==> src/rtl/arcadia_8b10b_pkg.sv <==
// Shared 8b10b types and constants used by the packet encoder and its line-side peers.
// Symbols are carried as {k, byte}; line words pack two 10-bit symbols, lower one first.
package arcadia_8b10b_pkg;

    localparam logic [7:0] K28_5     = 8'hBC;
    localparam logic [9:0] K28_5_RDN = 10'h17C;
    localparam logic [9:0] K28_5_RDP = 10'h283;

    typedef struct packed {
        logic       k;
        logic [7:0] data;
    } sym9_t;

    typedef logic [19:0] line_word_t;
    typedef logic [31:0] packet_t;

    localparam sym9_t K28_5_SYM = '{k: 1'b1, data: K28_5};

    // Which half of a packet the next data slot carries.
    typedef enum logic {
        PH_LSB = 1'b0,
        PH_MSB = 1'b1
    } phase_e;

    function automatic sym9_t data_sym(input logic [7:0] b);
        return '{k: 1'b0, data: b};
    endfunction

endpackage

==> src/rtl/packet_encoder_8b10b_if.sv <==
// Packet-side valid/ready handshake into the 8b10b packet encoder.
// The master drives 32-bit packets; the encoder (slave) answers with In_Ready.
interface packet_encoder_8b10b_if;
    import arcadia_8b10b_pkg::*;

    packet_t In_Data;
    logic    In_Valid;
    logic    In_Ready;

    modport master (
        output In_Data,
        output In_Valid,
        input  In_Ready
    );

    modport slave (
        input  In_Data,
        input  In_Valid,
        output In_Ready
    );

endinterface

==> src/rtl/packet_encoder_8b10b_enc.sv <==
// Combinational 8b10b symbol encoder, mirror of decode8b10b.
// datain = {k, HGFEDCBA}; dataout bit0 = a ... bit9 = j; dispin/dispout 0 = negative.
module encode8b10b (
    input  logic [8:0] datain,
    input  logic       dispin,
    output logic [9:0] dataout,
    output logic       dispout
);

    logic ai, bi, ci, di, ei, fi, gi, hi, ki;
    logic aeqb, ceqd, l22, l40, l04, l13, l31;
    logic sa, sb, sc, sd, se, si, sf, sg, sh, sj;
    logic pd1s6, nd1s6, ndos6, pdos6;
    logic nd1s4, pd1s4, ndos4, pdos4;
    logic alt7, compls6, compls4, disp6;

    assign {ki, hi, gi, fi, ei, di, ci, bi, ai} = datain;

    assign aeqb = (ai & bi) | (!ai & !bi);
    assign ceqd = (ci & di) | (!ci & !di);
    assign l22  = (ai & bi & !ci & !di) | (ci & di & !ai & !bi) | (!aeqb & !ceqd);
    assign l40  = ai & bi & ci & di;
    assign l04  = !ai & !bi & !ci & !di;
    assign l13  = (!aeqb & !ci & !di) | (!ceqd & !ai & !bi);
    assign l31  = (!aeqb & ci & di) | (!ceqd & ai & bi);

    // 5b/6b sub-block, written for negative incoming disparity before complementing
    assign sa = ai;
    assign sb = (bi & !l40) | l04;
    assign sc = l04 | ci | (ei & di & !ci & !bi & !ai);
    assign sd = di & !(ai & bi & ci);
    assign se = (ei | l13) & !(ei & di & !ci & !bi & !ai);
    assign si = (l22 & !ei)
              | (ei & !di & !ci & !(ai & bi))
              | (ei & l40)
              | (ki & ei & di & ci & !bi & !ai)
              | (ei & !di & ci & !bi & !ai);

    assign pd1s6 = (ei & di & !ci & !bi & !ai) | (!ei & !l22 & !l31);
    assign nd1s6 = ki | (ei & !l22 & !l13) | (!ei & !di & ci & bi & ai);
    assign ndos6 = pd1s6;
    assign pdos6 = ki | (ei & !l22 & !l13);

    // Dx.A7 replaces Dx.P7 where the plain code would create a run of five
    assign alt7 = fi & gi & hi & (ki | (dispin ? (!ei & di & l31) : (ei & !di & l13)));

    assign sf = fi & !alt7;
    assign sg = gi | (!fi & !gi & !hi);
    assign sh = hi;
    assign sj = (!hi & (gi ^ fi)) | alt7;

    assign nd1s4 = fi & gi;
    assign pd1s4 = (!fi & !gi) | (ki & ((fi & !gi) | (!fi & gi)));
    assign ndos4 = !fi & !gi;
    assign pdos4 = fi & gi & hi;

    assign compls6 = (pd1s6 & !dispin) | (nd1s6 & dispin);
    assign disp6   = dispin ^ (ndos6 | pdos6);
    assign compls4 = (pd1s4 & !disp6) | (nd1s4 & disp6);
    assign dispout = disp6 ^ (ndos4 | pdos4);

    assign dataout = {sj ^ compls4, sh ^ compls4, sg ^ compls4, sf ^ compls4,
                      si ^ compls6, se ^ compls6, sd ^ compls6, sc ^ compls6,
                      sb ^ compls6, sa ^ compls6};

endmodule

==> src/rtl/packet_encoder_8b10b.sv <==
// 32-bit packet to 8b10b line encoder: two 16-bit halves per packet, LSB half first,
// with K28.5 comma words for init, periodic/forced sync and idle slots.
module packet_encoder_8b10b
    import arcadia_8b10b_pkg::*;
#(
    parameter int unsigned INIT_COMMAS   = 4,
    parameter int unsigned SYNC_INTERVAL = 16,
    parameter int unsigned CNT_W         = 8
) (
    input  logic                    Clock,
    input  logic                    Reset_n,
    packet_encoder_8b10b_if.slave   in_if,
    input  logic                    Force_Sync,
    output line_word_t              O,
    output logic                    Comma
);

    localparam logic [CNT_W-1:0] INIT_LOAD = CNT_W'(INIT_COMMAS);
    localparam logic [CNT_W-1:0] SYNC_LIM  = CNT_W'(SYNC_INTERVAL);
    localparam bit               SYNC_EN   = (SYNC_INTERVAL != 0);

    phase_e           phase_q, phase_d;
    logic [CNT_W-1:0] init_cnt_q, init_cnt_d;
    logic [CNT_W-1:0] sync_cnt_q, sync_cnt_d;
    logic             sync_req_q, sync_req_d;
    logic [15:0]      msb_q, msb_d;
    logic             rd_q, rd_d;
    line_word_t       o_q, o_d;
    logic             comma_q, comma_d;

    sym9_t            lo_sym, hi_sym;
    logic [9:0]       lo_code, hi_code;
    logic             lo_disp, hi_disp;
    logic             sync_due, comma_due;

    assign sync_due  = SYNC_EN && (sync_cnt_q == SYNC_LIM);
    assign comma_due = (init_cnt_q != '0) || sync_req_q || sync_due;

    // Ready depends on registered state only, so it never combines with In_Valid.
    assign in_if.In_Ready = (phase_q == PH_LSB) && !comma_due;

    always_comb begin
        // NOTE: every signal assigned here gets a default first, so no path can infer a latch.
        phase_d    = phase_q;
        init_cnt_d = init_cnt_q;
        sync_cnt_d = sync_cnt_q;
        sync_req_d = sync_req_q | Force_Sync;
        msb_d      = msb_q;
        lo_sym     = K28_5_SYM;
        hi_sym     = K28_5_SYM;
        comma_d    = 1'b1;

        if (phase_q == PH_MSB) begin
            // Second half always directly follows the first; sync requests wait.
            lo_sym  = data_sym(msb_q[7:0]);
            hi_sym  = data_sym(msb_q[15:8]);
            comma_d = 1'b0;
            phase_d = PH_LSB;
        end else if (comma_due) begin
            if (init_cnt_q != '0) begin
                init_cnt_d = init_cnt_q - CNT_W'(1);
            end
            sync_req_d = Force_Sync;
            sync_cnt_d = '0;
        end else if (in_if.In_Valid) begin
            lo_sym  = data_sym(in_if.In_Data[7:0]);
            hi_sym  = data_sym(in_if.In_Data[15:8]);
            msb_d   = in_if.In_Data[31:16];
            comma_d = 1'b0;
            phase_d = PH_MSB;
            if (sync_cnt_q != '1) begin
                sync_cnt_d = sync_cnt_q + CNT_W'(1);
            end
        end else begin
            sync_cnt_d = '0;
        end
    end

    encode8b10b u_enc_lo (
        .datain  (lo_sym),
        .dispin  (rd_q),
        .dataout (lo_code),
        .dispout (lo_disp)
    );

    encode8b10b u_enc_hi (
        .datain  (hi_sym),
        .dispin  (lo_disp),
        .dataout (hi_code),
        .dispout (hi_disp)
    );

    assign o_d  = {hi_code, lo_code};
    assign rd_d = hi_disp;

    always_ff @(posedge Clock or negedge Reset_n) begin
        if (!Reset_n) begin
            phase_q    <= PH_LSB;
            init_cnt_q <= INIT_LOAD;
            sync_cnt_q <= '0;
            sync_req_q <= 1'b0;
            msb_q      <= '0;
            rd_q       <= 1'b0;
            o_q        <= '0;
            comma_q    <= 1'b0;
        end else begin
            // NOTE: non-blocking assignments so every register samples pre-edge values.
            phase_q    <= phase_d;
            init_cnt_q <= init_cnt_d;
            sync_cnt_q <= sync_cnt_d;
            sync_req_q <= sync_req_d;
            msb_q      <= msb_d;
            rd_q       <= rd_d;
            o_q        <= o_d;
            comma_q    <= comma_d;
        end
    end

    assign O     = o_q;
    assign Comma = comma_q;

endmodule

==> src/flat_wrapper.sv <==
// flat-port wrapper written by rule: the top's interface ports become plain ports
module packet_encoder_8b10b_flat import arcadia_8b10b_pkg::*;
#(
    parameter int unsigned INIT_COMMAS   = 4,
    parameter int unsigned SYNC_INTERVAL = 16,
    parameter int unsigned CNT_W         = 8
)
  (Clock, Reset_n, Force_Sync, O, Comma, in_if_In_Data, in_if_In_Valid, in_if_In_Ready);
  packet_encoder_8b10b_if in_if_i ();
  input  logic Clock;
  input  logic Reset_n;
  input  logic Force_Sync;
  output line_word_t O;
  output logic Comma;
  input wire logic [$bits(in_if_i.In_Data)-1:0] in_if_In_Data;
  input wire logic [$bits(in_if_i.In_Valid)-1:0] in_if_In_Valid;
  output wire logic [$bits(in_if_i.In_Ready)-1:0] in_if_In_Ready;
  assign in_if_i.In_Data = in_if_In_Data;
  assign in_if_i.In_Valid = in_if_In_Valid;
  assign in_if_In_Ready = in_if_i.In_Ready;
  packet_encoder_8b10b #(.INIT_COMMAS(INIT_COMMAS), .SYNC_INTERVAL(SYNC_INTERVAL), .CNT_W(CNT_W)) u_core (.Clock(Clock), .Reset_n(Reset_n), .in_if(in_if_i), .Force_Sync(Force_Sync), .O(O), .Comma(Comma));
endmodule
==> config.mk <==
export PLATFORM = ihp-sg13g2
export DESIGN_NAME = packet_encoder_8b10b_flat
export DESIGN_NICKNAME = d
export VERILOG_FILES = /design/src/rtl/arcadia_8b10b_pkg.sv /design/src/rtl/packet_encoder_8b10b_if.sv /design/src/rtl/packet_encoder_8b10b_enc.sv /design/src/rtl/packet_encoder_8b10b.sv /design/src/flat_wrapper.sv
export SDC_FILE = /design/constraint.sdc
export NUM_CORES = 1
export LEC_CHECK = 0
export ABC_CLOCK_PERIOD_IN_PS = 3000
export BUFFER_PORTS_ARGS = -buffer_cell sg13g2_buf_2
export CAP_MARGIN = 20
export CORE_MARGIN = 22
export CORE_UTILIZATION = 35
export CTS_CLUSTER_SIZE = 5
export DETAILED_ROUTE_END_ITERATION = 10
export GPL_TIMING_DRIVEN = 0
export MAX_ROUTING_LAYER = Metal4
export PLACE_DENSITY = 0.63
export SYNTH_ARGS = -nofsm -noshare
export SYNTH_HDL_FRONTEND = slang
export SYNTH_SLANG_ARGS = --single-unit
==> constraint.sdc <==
create_clock -name Clock -period 3 [get_ports Clock]
set_input_delay 0.3 -clock Clock [delete_from_list [all_inputs] [get_ports Clock]]
set_output_delay 0.3 -clock Clock [all_outputs]
set_load 0.01 [all_outputs]
==> impl_metrics.csv, run 1 <==
group,metric,value,unit
logic_synthesis,syn_inst,411,
timing,slew_headroom,0.857,
timing,rsz0062_at_grt,"no",
logic_synthesis,ys_seq_elements,56,
timing,finalMaxSlewViolations,0,
outcome,status,"finished clean",
global_route,overflow,0,
cts,postCtsSetupRepairBufs,0,
timing,fin_crit_sh,0.927,
setup_path,reg2reg_depth,16,
timing,worst_pin_slew,0.358,ns
cts,ctsRootBufferMaster,"buf_4",
logic_synthesis,yosysSeqAreaShare,0.426,
global_route,grt_max_degree,9,
place,gp_congestion,0.593,
cts,postCtsHoldBufs,0,
logic_synthesis,ys_warn_count,1,
floorplan,die-area,32300,µm²
finish,area_delta_synth_final,13.4,%
logic_synthesis,syn_nets,447,
cts,clkTransAtPathRegs,0.05,ns
setup_path,critPathMaxFanout,8,
detailed_routing,drt_pass1_iterations,4,
finish,nNetsFinal,544,
finish,drive_gt1_frac,0.174,
setup_path,cp-end-kind,"flip-flop",
cts,cts_tree,"done",
finish,fillers,1159,
floorplan,die_y,180,µm
place,dp_hpwl,10600,µm
floorplan,ios,58,
detailed_routing,routed-via-count,3172,
floorplan,initial_utilization,0.359,
global_route,grt_pass1_vias,3218,
cts,cts_buffers,9,
logic_synthesis,synth_cell_type_count,33,
detailed_routing,antenna_left,0,
timing,setup_tns,0,ns
cts,cts.sinks,56,
setup_path,r2r_slack,0.22,ns
logic_synthesis,netlist_area,6440,µm²
timing,setup_slack,0.219,ns
detailed_routing,drc,0,
cts,htree_levels,3,
detailed_routing,drtIter0Drc,191,
detailed_routing,via_per_inst,6.27,
worst_hold_path,hp-start,"in_if_In_Data[18]",
floorplan,nWellTaps,0,
setup_path,worstSetupPathType,"flip-flop to flip-flop",
cts,cts_buffer_depth,2,
floorplan,core,17900,µm²
run,cap_violations,0,
floorplan,fp-row-count,35,
place,pre_cts_ws,0.137,ns
power_and_ir_drop,report.power.total,0.00218,W
finish,final_common_cell,"buf_2",
cts,clock_latency,0.24,ns
global_route,antenna_found_initial,0,
finish,diodes,0,
timing,fin_crit,2.78,ns
setup_path,timing.rr.start,"u_core.init_cnt_q[6]",
floorplan,dieWidth,180,µm
detailed_routing,wl_per_cell,26.1,µm
detailed_routing,routed_wl,13200,µm
worst_hold_path,whs_endpoint,"u_core.msb_q[2]",
timing,drv_fanout,0,
finish,most-common-layout-cells,"buf_2, dfrbpq_1, buf_1",
logic_synthesis,syn_area_per_cell,15.7,µm²
worst_hold_path,worstHoldPathCells,3,
worst_hold_path,min_path_type,"primary input to flip-flop",
global_route,grt_pass1_wl,20200,µm
timing,final-setup-viol-count,0,
timing,finalHoldViolCount,0,
power_and_ir_drop,ir_worst_vdd,1760,µV
setup_path,rr_endpoint,"u_core.O[16]",
cts,cts_resized,0,
power_and_ir_drop,p_leak,690,nW
setup_path,worstSetupStartpointType,"flip-flop",
setup_path,crit_required,3.12,ns
power_and_ir_drop,powerDensity,299,nW/µm²
place,port_buffers,57,
timing,fin_skew,0.00628,ns
global_route,grt.total_usage,0.0779,
setup_path,cp.arrival,2.90,ns
timing,fmax,0.360,GHz
[cells by family after synthesis]
logic type	count (synthesis)	share of synthesized area
AO/OA/AOI/OAI	96	0.150
XOR/XNOR	35	0.0789
buffers and inverters	55	0.0787
AND/OR/NAND/NOR	149	0.209
flip-flops	56	0.426
multiplexers	20	0.0572
[layout make-up]
class | count | area, µm² | area share
flip-flops and latches | 56 | 2740 | 0.376
plain buffers | 35 | 397 | 0.0545
repair buffers | 86 | 729 | 0.100
inverters | 20 | 109 | 0.0149
multi-input cells | 300 | 3190 | 0.437
clock buffers | 9 | 131 | 0.0179
[cells in the mapped netlist]
| library cell | n | area [µm²] |
|---|---|---|
| and4_1 | 1 | 14.5 |
| inv_1 | 20 | 109 |
| a21o_1 | 10 | 127 |
| a22oi_1 | 9 | 97.6 |
| buf_2 | 1 | 9.07 |
| nor2_2 | 1 | 10.9 |
| or3_2 | 1 | 14.5 |
| o21ai_1 | 48 | 435 |
| mux2_1 | 17 | 308 |
| nor3_1 | 12 | 109 |
| buf_4 | 6 | 87.1 |
| or2_1 | 4 | 36.3 |
| nor2b_1 | 1 | 9.07 |
| and3_1 | 8 | 102 |
| nand2_2 | 2 | 21.8 |
| nand2b_1 | 13 | 118 |
| buf_1 | 22 | 160 |
| nand2_1 | 37 | 269 |
| nand4_1 | 8 | 87.1 |
| nor4_2 | 1 | 21.8 |
| and2_1 | 12 | 109 |
| a221oi_1 | 8 | 116 |
| xnor2_1 | 21 | 305 |
| nor2_1 | 25 | 181 |
| a21oi_1 | 21 | 191 |
| nor4_1 | 6 | 65.3 |
| or3_1 | 1 | 12.7 |
| xor2_1 | 14 | 203 |
| dfrbpq_1 | 56 | 2740 |
| or4_1 | 3 | 43.5 |
| buf_8 | 6 | 142 |
| mux2_2 | 3 | 59.9 |
| nand3_1 | 13 | 118 |
[sequential cells by signal (all words and copies together), names as in the netlist]
name               count
u_core.msb_q          16
u_core.init_cnt_q      8
u_core.sync_cnt_q      8
u_core.rd_q            1
u_core.Comma           1
u_core.sync_req_q      1
u_core.phase_q         1
u_core.O              20
[critical path, stage by stage, from the launching register on]
cell,delay (ns)
dfrbpq_1,0.21
or4_1,0.24
nor4_2,0.23
and3_1,0.19
buf_8,0.08
buf_1,0.16
a22oi_1,0.12
buf_8,0.11
buf_1,0.14
nand4_1,0.08
nand4_1,0.19
o21ai_1,0.14
buf_2,0.12
nand2_2,0.10
xnor2_1,0.18
mux2_2,0.26
xor2_1,0.12
[metal layers]
| metal | routed length [µm] | share of wire | global-route usage |
|---|---|---|---|
| Metal2 | 6970 | 0.53 | 0.141 |
| Metal3 | 5840 | 0.44 | 0.0876 |
| Metal4 | 382 | 0.029 | 0.00158 |
| Metal5 | 0 | 0 | - |
[report_power, final]
part           switching (W)  internal, W
combinational       0.000312     0.000307
sequential         0.0000398      0.00126
clock               0.000158     0.000111
total               0.000510      0.00167
[worst max-delay path by stage]
| stage | start | end | slack, ns | cells after the start |
|---|---|---|---|---|
| final | u_core.init_cnt_q[6] | u_core.O[16] | 0.22 | 16 |
| after global routing | u_core.init_cnt_q[6] | u_core.O[16] | 0.02 | 16 |
| after CTS | u_core.init_cnt_q[6] | u_core.O[16] | 0.11 | 15 |
| after detailed placement | in_if_In_Valid | u_core.O[16] | 0.14 | 16 |
| after global placement | in_if_In_Valid | u_core.O[16] | 0.51 | 14 |
| after floorplan | u_core.init_cnt_q[6] | u_core.O[16] | 0.84 | 13 |
[through the flow]
step / hold slack [ns] / utilization / std cells / instance area (µm²)
2_1_floorplan: 0.254 / - / 411 / 6440
3_3_place_gp: 0.268 / 0.388 / 468 / 6950
3_5_place_dp: 0.275 / 0.398 / 492 / 7130
4_1_cts: 0.203 / 0.405 / 501 / 7260
5_1_grt: 0.189 / 0.407 / 506 / 7300
6_report: 0.220 / 0.407 / 506 / 7300
Power figures use the tool's default switching activity.
==> run 2: changes to the inputs <==
--- a/config.mk
+++ b/config.mk
@@ -8,6 +8,7 @@
 export ABC_CLOCK_PERIOD_IN_PS = 3000
 export BUFFER_PORTS_ARGS = -buffer_cell sg13g2_buf_2
 export CAP_MARGIN = 20
+export CORE_ASPECT_RATIO = 0.75
 export CORE_MARGIN = 22
 export CORE_UTILIZATION = 35
 export CTS_CLUSTER_SIZE = 5
==> run 2 against run 1 <==
  * Clock power up 48%
  * Flip-flop and latch count did not move
  * Clock-buffer cell count unchanged
  * Combinational power grew 0.8%
  * Via count shrank 0.28%
  * Non-clock buffer count increased by 3
  * Clock skew down 0.0027 ns
  * Wire length grew 2.9%
  * Largest power group unchanged
  * Hold slack improved by 0.054 ns
  * Critical path depth unchanged
  * Register-to-register slack better by 0.03 ns
  * Cell count up 0.59%
==> impl_metrics.csv, run 2 (synthesized netlist as in run 1, its figures left out) <==
group,metric,value,unit
outcome,status,"finished clean",
detailed_routing,routed_wl,13600,µm
timing,setup_tns,0,ns
finish,final_common_cell,"buf_2",
timing,fin_crit,2.75,ns
finish,largest_reg_flops,20,
timing,fmax,0.363,GHz
place,port_buffers,57,
finish,nNetsFinal,547,
floorplan,ios,58,
finish,regArea,2740,µm²
finish,most-common-layout-cells,"buf_2, dfrbpq_1, buf_1",
detailed_routing,drt_pass1_iterations,4,
detailed_routing,routed-via-count,3163,
floorplan,dieWidth,201,µm
cts,cts_tree,"done",
place,place_area,7140,µm²
finish,drive_gt1_frac,0.173,
floorplan,core,17700,µm²
worst_hold_path,min_path_type,"flip-flop to flip-flop",
setup_path,crit_chain,"or4_1 -> nor4_2 -> and3_1 -> buf_8 -> buf_1 -> a22oi_1 -> buf_8 -> buf_1 -> nand4_1 -> nand4_1 -> o21ai_1 -> buf_2 -> nand2_2 -> xnor2_1 -> mux2_2 -> xnor2_1",
detailed_routing,drtIter0Drc,173,
setup_path,cp-end-kind,"flip-flop",
finish,fillers,1105,
floorplan,die-area,32400,µm²
floorplan,nWellTaps,0,
timing,finalHoldViolCount,0,
setup_path,worstSetupPathType,"flip-flop to flip-flop",
finish,area_delta_synth_final,15.0,%
timing,fin_crit_sh,0.917,
run,cap_violations,0,
cts,cts_buffers,9,
floorplan,die_y,161,µm
place,gp_congestion,0.634,
timing,fin_skew,0.00356,ns
finish,diodes,0,
setup_path,cp.arrival,2.81,ns
cts,cts_resized,0,
timing,rsz0062_at_grt,"no",
setup_path,critPathMaxFanout,8,
power_and_ir_drop,powerDensity,314,nW/µm²
timing,slew_headroom,0.853,
global_route,grt.total_usage,0.0793,
global_route,grt_pass1_vias,3298,
timing,finalMaxSlewViolations,0,
global_route,antenna_found_initial,0,
setup_path,slowest_stage,"mux2_2",
setup_path,max_stage_delay,0.26,ns
timing,final-setup-viol-count,0,
global_route,overflow,0,
power_and_ir_drop,p_leak,685,nW
finish,multiInputGateArea,3190,µm²
detailed_routing,wl_per_cell,26.7,µm
detailed_routing,antenna_left,0,
cts,clkTransAtPathRegs,0.03,ns
detailed_routing,drc,0,
global_route,grt_max_degree,9,
cts,ctsRootBufferMaster,"buf_8",
power_and_ir_drop,ir_worst_vdd,9320,µV
timing,drv_fanout,0,
place,dp_hpwl,10900,µm
finish,final_cell_area,7400,µm²
cts,htree_levels,3,
floorplan,fp-row-count,30,
timing,worst_pin_slew,0.367,ns
cts,clock_latency,0.18,ns
cts,cts_buffer_depth,2,
setup_path,worstSetupStartpointType,"flip-flop",
global_route,grt_pass1_wl,21000,µm
detailed_routing,via_per_inst,6.21,
finish,utilization,0.417,
floorplan,initial_utilization,0.363,
cts,cts.sinks,56,
setup_path,crit_required,3.05,ns
-- run 2: cell count changes in the layout (fill, tap and decap cells not counted) --
cell   previous run  this run
buf_8             6        15
buf_4            15         6
buf_1            50        53
-- run 2: path summary, 6_finish.rpt --
kind / slack (ns) / endpoint / startpoint / cells past startpoint
worst max-delay path: 0.25 / u_core.O[17] / u_core.init_cnt_q[6] / 16
worst min-delay path: 0.27 / u_core.init_cnt_q[5] / u_core.init_cnt_q[5] / 1
worst max register to register: 0.25 / u_core.O[17] / u_core.init_cnt_q[6] / 16
worst min register to register: 0.27 / u_core.init_cnt_q[5] / u_core.init_cnt_q[5] / 1
max in group asynchronous: 2.08 / u_core.init_cnt_q[6] / Reset_n / 4
min in group asynchronous: 0.47 / u_core.rd_q / Reset_n / 2
-- run 2: metal layers --
metal | track usage | vias to the layer above | wire length (µm)
Metal5 | - | - | 0
Metal4 | 0.000826 | 0 | 336
Metal3 | 0.102 | 77 | 6420
Metal2 | 0.129 | 1430 | 6810
Metal1 | - | 1656 | -
-- run 2: power by group --
part | switching, W | internal, W
Clock | 0.000178 | 0.000221
Combinational | 0.000317 | 0.000307
Sequential | 0.0000410 | 0.00126
-- run 2: repair_timing --
item | 4_1_cts | 5_1_grt
setup buffers | 0 | 6
hold buffers | 0 | 0
endpoints found under the setup margin | 0 | 10
-- run 2: cell type report --
type,count,area share
Inverter,20,0.0147
Sequential cell,56,0.371
Clock buffer,9,0.0287
Buffer,35,0.0537
Multi-Input combinational cell,300,0.431
Timing Repair Buffer,89,0.102
-- run 2: per-stage QoR --
| step | hold WS, ns | std cells | total power (W) | worst slack, ns |
|---|---|---|---|---|
| 6_report | 0.274 | 509 | 0.00232 | 0.248 |
| 2_1_floorplan | 0.254 | 411 | 0.00171 | 0.836 |
| 5_1_grt | 0.258 | 509 | 0.00244 | 0.0237 |
| 3_5_place_dp | 0.267 | 494 | 0.00194 | 0.173 |
| 4_1_cts | 0.268 | 503 | 0.00234 | 0.151 |
| 3_3_place_gp | 0.267 | 468 | 0.00192 | 0.456 |
-- run 2: worst max-delay path, delay by kind of cell, from the launching register on --
kind | cells | cell delay (ns)
DFF | 1 | 0.20
AOI/OAI and AO/OA | 2 | 0.25
xor gates and xnor gates | 2 | 0.29
muxes | 1 | 0.26
and+or+nand+nor | 6 | 1.01
buffers and inverters | 5 | 0.61
==> run 3: changes to the inputs <==
--- a/config.mk
+++ b/config.mk
@@ -5,7 +5,7 @@
 export SDC_FILE = /design/constraint.sdc
 export NUM_CORES = 1
 export LEC_CHECK = 0
-export ABC_CLOCK_PERIOD_IN_PS = 3000
+export ABC_CLOCK_PERIOD_IN_PS = 3290
 export BUFFER_PORTS_ARGS = -buffer_cell sg13g2_buf_2
 export CAP_MARGIN = 20
 export CORE_ASPECT_RATIO = 0.75
@@ -15,7 +15,6 @@
 export DETAILED_ROUTE_END_ITERATION = 10
 export GPL_TIMING_DRIVEN = 0
 export MAX_ROUTING_LAYER = Metal4
-export PLACE_DENSITY = 0.63
 export SYNTH_ARGS = -nofsm -noshare
 export SYNTH_HDL_FRONTEND = slang
 export SYNTH_SLANG_ARGS = --single-unit
==> constraint.sdc (replaced) <==
create_clock -name Clock -period 3.29 [get_ports Clock]
set_input_delay 0.329 -clock Clock [delete_from_list [all_inputs] [get_ports Clock]]
set_output_delay 0.329 -clock Clock [all_outputs]
set_load 0.01 [all_outputs]
==> run 3 against run 2 <==
  * Global-route usage decreased by 0.17 points
  * Via count increased by 1.4%
  * Clock-buffer cell count unchanged
  * Wire length barely moved
  * Combinational power is 9.8% lower
  * Sequential power down 8%
  * Fmax shrank 3.4%
  * Largest cell class unchanged
  * Largest power group unchanged
==> impl_metrics.csv, run 3 (synthesized netlist as in run 1, its figures left out) <==
group,metric,value,unit
global_route,overflow,0,
setup_path,r2r_slack,0.44,ns
timing,drv_fanout,0,
setup_path,cp_top_family,"simple AND/OR/NAND/NOR gates",
global_route,grt.total_usage,0.0776,
global_route,grt_pass1_wl,20600,µm
finish,nNetsFinal,541,
global_route,grtUsagemetal2,0.127,
power_and_ir_drop,ir_worst_vdd,9910,µV
timing,fin_skew,0.00698,ns
setup_path,reg2reg_depth,15,
timing,finalMaxSlewViolations,0,
cts,cts_tree,"done",
global_route,grt_max_degree,9,
setup_path,critPathMaxFanout,8,
place,place_area,7140,µm²
floorplan,initial_utilization,0.363,
timing,rsz0062_at_grt,"no",
cts,clock_latency,0.18,ns
power_and_ir_drop,p_leak,682,nW
setup_path,worstSetupPathType,"flip-flop to flip-flop",
finish,diodes,0,
cts,cts_buffers,9,
place,dp_hpwl,11000,µm
finish,regArea,2740,µm²
floorplan,die_y,161,µm
setup_path,critPathCapture,"u_core.O[16]",
worst_hold_path,min_path_type,"flip-flop to flip-flop",
cts,htree_levels,3,
power_and_ir_drop,seq_power_share,0.561,
finish,multiInputGateArea,3190,µm²
global_route,antenna_found_initial,0,
timing,setup_tns,0,ns
timing,fin_crit_sh,0.866,
cts,postCtsHoldBufs,0,
power_and_ir_drop,pwr-share-comb,0.266,
detailed_routing,via_per_inst,6.38,
cts,cts.sinks,56,
finish,fin_cells,503,
power_and_ir_drop,netSwitchingPower,0.000489,W
floorplan,core,17700,µm²
detailed_routing,routed_wl,13600,µm
power_and_ir_drop,internal_power,0.00163,W
setup_path,path_buf_inv,4,
timing,worst_pin_slew,0.377,ns
run,cap_violations,0,
finish,area_delta_synth_final,14.3,%
finish,most-common-layout-cells,"buf_2, dfrbpq_1, buf_1, o21ai_1, nand2_1",
timing,slew_headroom,0.850,
global_route,grt_pass1_vias,3237,
global_route,busiest_layer,"Metal2",
timing,fmax,0.351,GHz
place,placed_cells,494,
power_and_ir_drop,powerDensity,288,nW/µm²
timing,fin_crit,2.85,ns
setup_path,crit_required,3.34,ns
power_and_ir_drop,switching_share,0.231,
finish,largest_reg_flops,20,
outcome,status,"finished clean",
cts,ctsRootBufferMaster,"buf_8",
finish,drive_gt1_frac,0.173,
setup_path,crit_chain,"or4_1 -> nor4_2 -> and3_1 -> buf_8 -> buf_1 -> a22oi_1 -> buf_8 -> buf_1 -> nand4_1 -> nand4_1 -> o21ai_1 -> nand2_2 -> xnor2_1 -> mux2_2 -> xor2_1",
power_and_ir_drop,p_clk_frac,0.172,
timing,finalHoldViolCount,0,
setup_path,cp.arrival,2.90,ns
setup_path,startpoint,"u_core.init_cnt_q[6]",
setup_path,max_stage_delay,0.26,ns
detailed_routing,wl_per_cell,27.0,µm
floorplan,ios,58,
floorplan,nWellTaps,0,
setup_path,path_depth,15,
finish,fillers,1134,
setup_path,slowest_stage,"nor4_2",
setup_path,rr_endpoint,"u_core.O[16]",
floorplan,fp-row-count,30,
detailed_routing,antenna_left,0,
finish,final_common_cell,"buf_2",
floorplan,dieWidth,201,µm
timing,final-setup-viol-count,0,
setup_path,timing.rr.start,"u_core.init_cnt_q[6]",
cts,clkTransAtPathRegs,0.03,ns
detailed_routing,routed-via-count,3208,
place,port_buffers,57,
detailed_routing,drc,0,
setup_path,cp-end-kind,"flip-flop",
detailed_routing,drt_pass1_iterations,4,
floorplan,die-area,32400,µm²
global_route,gr-usage-metal4,0.000826,
place,gp_congestion,0.604,
cts,postCtsSetupRepairBufs,0,
cts,cts_buffer_depth,2,
global_route,metal3_usage,0.0993,
finish,final_cell_area,7350,µm²
detailed_routing,drtIter0Drc,317,
setup_path,worstSetupStartpointType,"flip-flop",
cts,cts_resized,0,
==> run 3: cell types whose count changed in the layout (fill, tap and decap cells not counted), sizes merged <==
cell  previous run  this run
buf            133       127
==> run 3: metal layers <==
metal   wire [µm]  part of all wire
Metal5          0                 0
Metal4        540             0.040
Metal3       6640              0.49
Metal2       6380              0.47
==> run 3: through the flow <==
| stage | total power [W] | hold slack, ns | worst slack, ns | util |
|---|---|---|---|---|
| final | 0.00211 | 0.276 | 0.440 | 0.414 |
| after global routing | 0.00221 | 0.291 | 0.221 | 0.414 |
| after CTS | 0.00214 | 0.278 | 0.449 | 0.414 |
| after detailed placement | 0.00177 | 0.264 | 0.419 | 0.402 |
| after global placement | 0.00174 | 0.266 | 0.769 | 0.392 |
| after floorplan | 0.00156 | 0.254 | 1.13 | - |
==> run 3: power groups by stage <==
| stage | clock (W) | combinational (W) | sequential (W) |
|---|---|---|---|
| after floorplan | 0 | 0.000341 | 0.00122 |
| after global placement | 0 | 0.000547 | 0.00120 |
| after detailed placement | 0 | 0.000571 | 0.00120 |
| after CTS | 0.000376 | 0.000573 | 0.00119 |
| after global routing | 0.000395 | 0.000622 | 0.00120 |
| final | 0.000365 | 0.000563 | 0.00119 |
==> run 3: worst min-delay path by stage <==
stage | startpoint | endpoint | cells after the start
global route | Force_Sync | u_core.sync_req_q | 2
global placement | u_core.init_cnt_q[5] | u_core.init_cnt_q[5] | 1
floorplan | u_core.init_cnt_q[5] | u_core.init_cnt_q[5] | 1
detailed placement | u_core.init_cnt_q[5] | u_core.init_cnt_q[5] | 1
CTS | u_core.init_cnt_q[5] | u_core.init_cnt_q[5] | 1
finish | u_core.init_cnt_q[5] | u_core.init_cnt_q[5] | 1
==> run 3: final cells by class <==
type                       instances  share of cell area
clock buffer                       9              0.0289
timing repair buffer              83              0.0960
buffer                            35              0.0540
inverter                          20              0.0148
sequential                        56               0.373
multi-input combinational        300               0.433
==> run 3: worst reg2reg max path, stage by stage (launching register included) <==
cell,delay (ns)
dfrbpq_1,0.20
or4_1,0.23
nor4_2,0.26
and3_1,0.21
buf_8,0.08
buf_1,0.16
a22oi_1,0.12
buf_8,0.11
buf_1,0.13
nand4_1,0.07
nand4_1,0.18
o21ai_1,0.24
nand2_2,0.17
xnor2_1,0.18
mux2_2,0.26
xor2_1,0.12
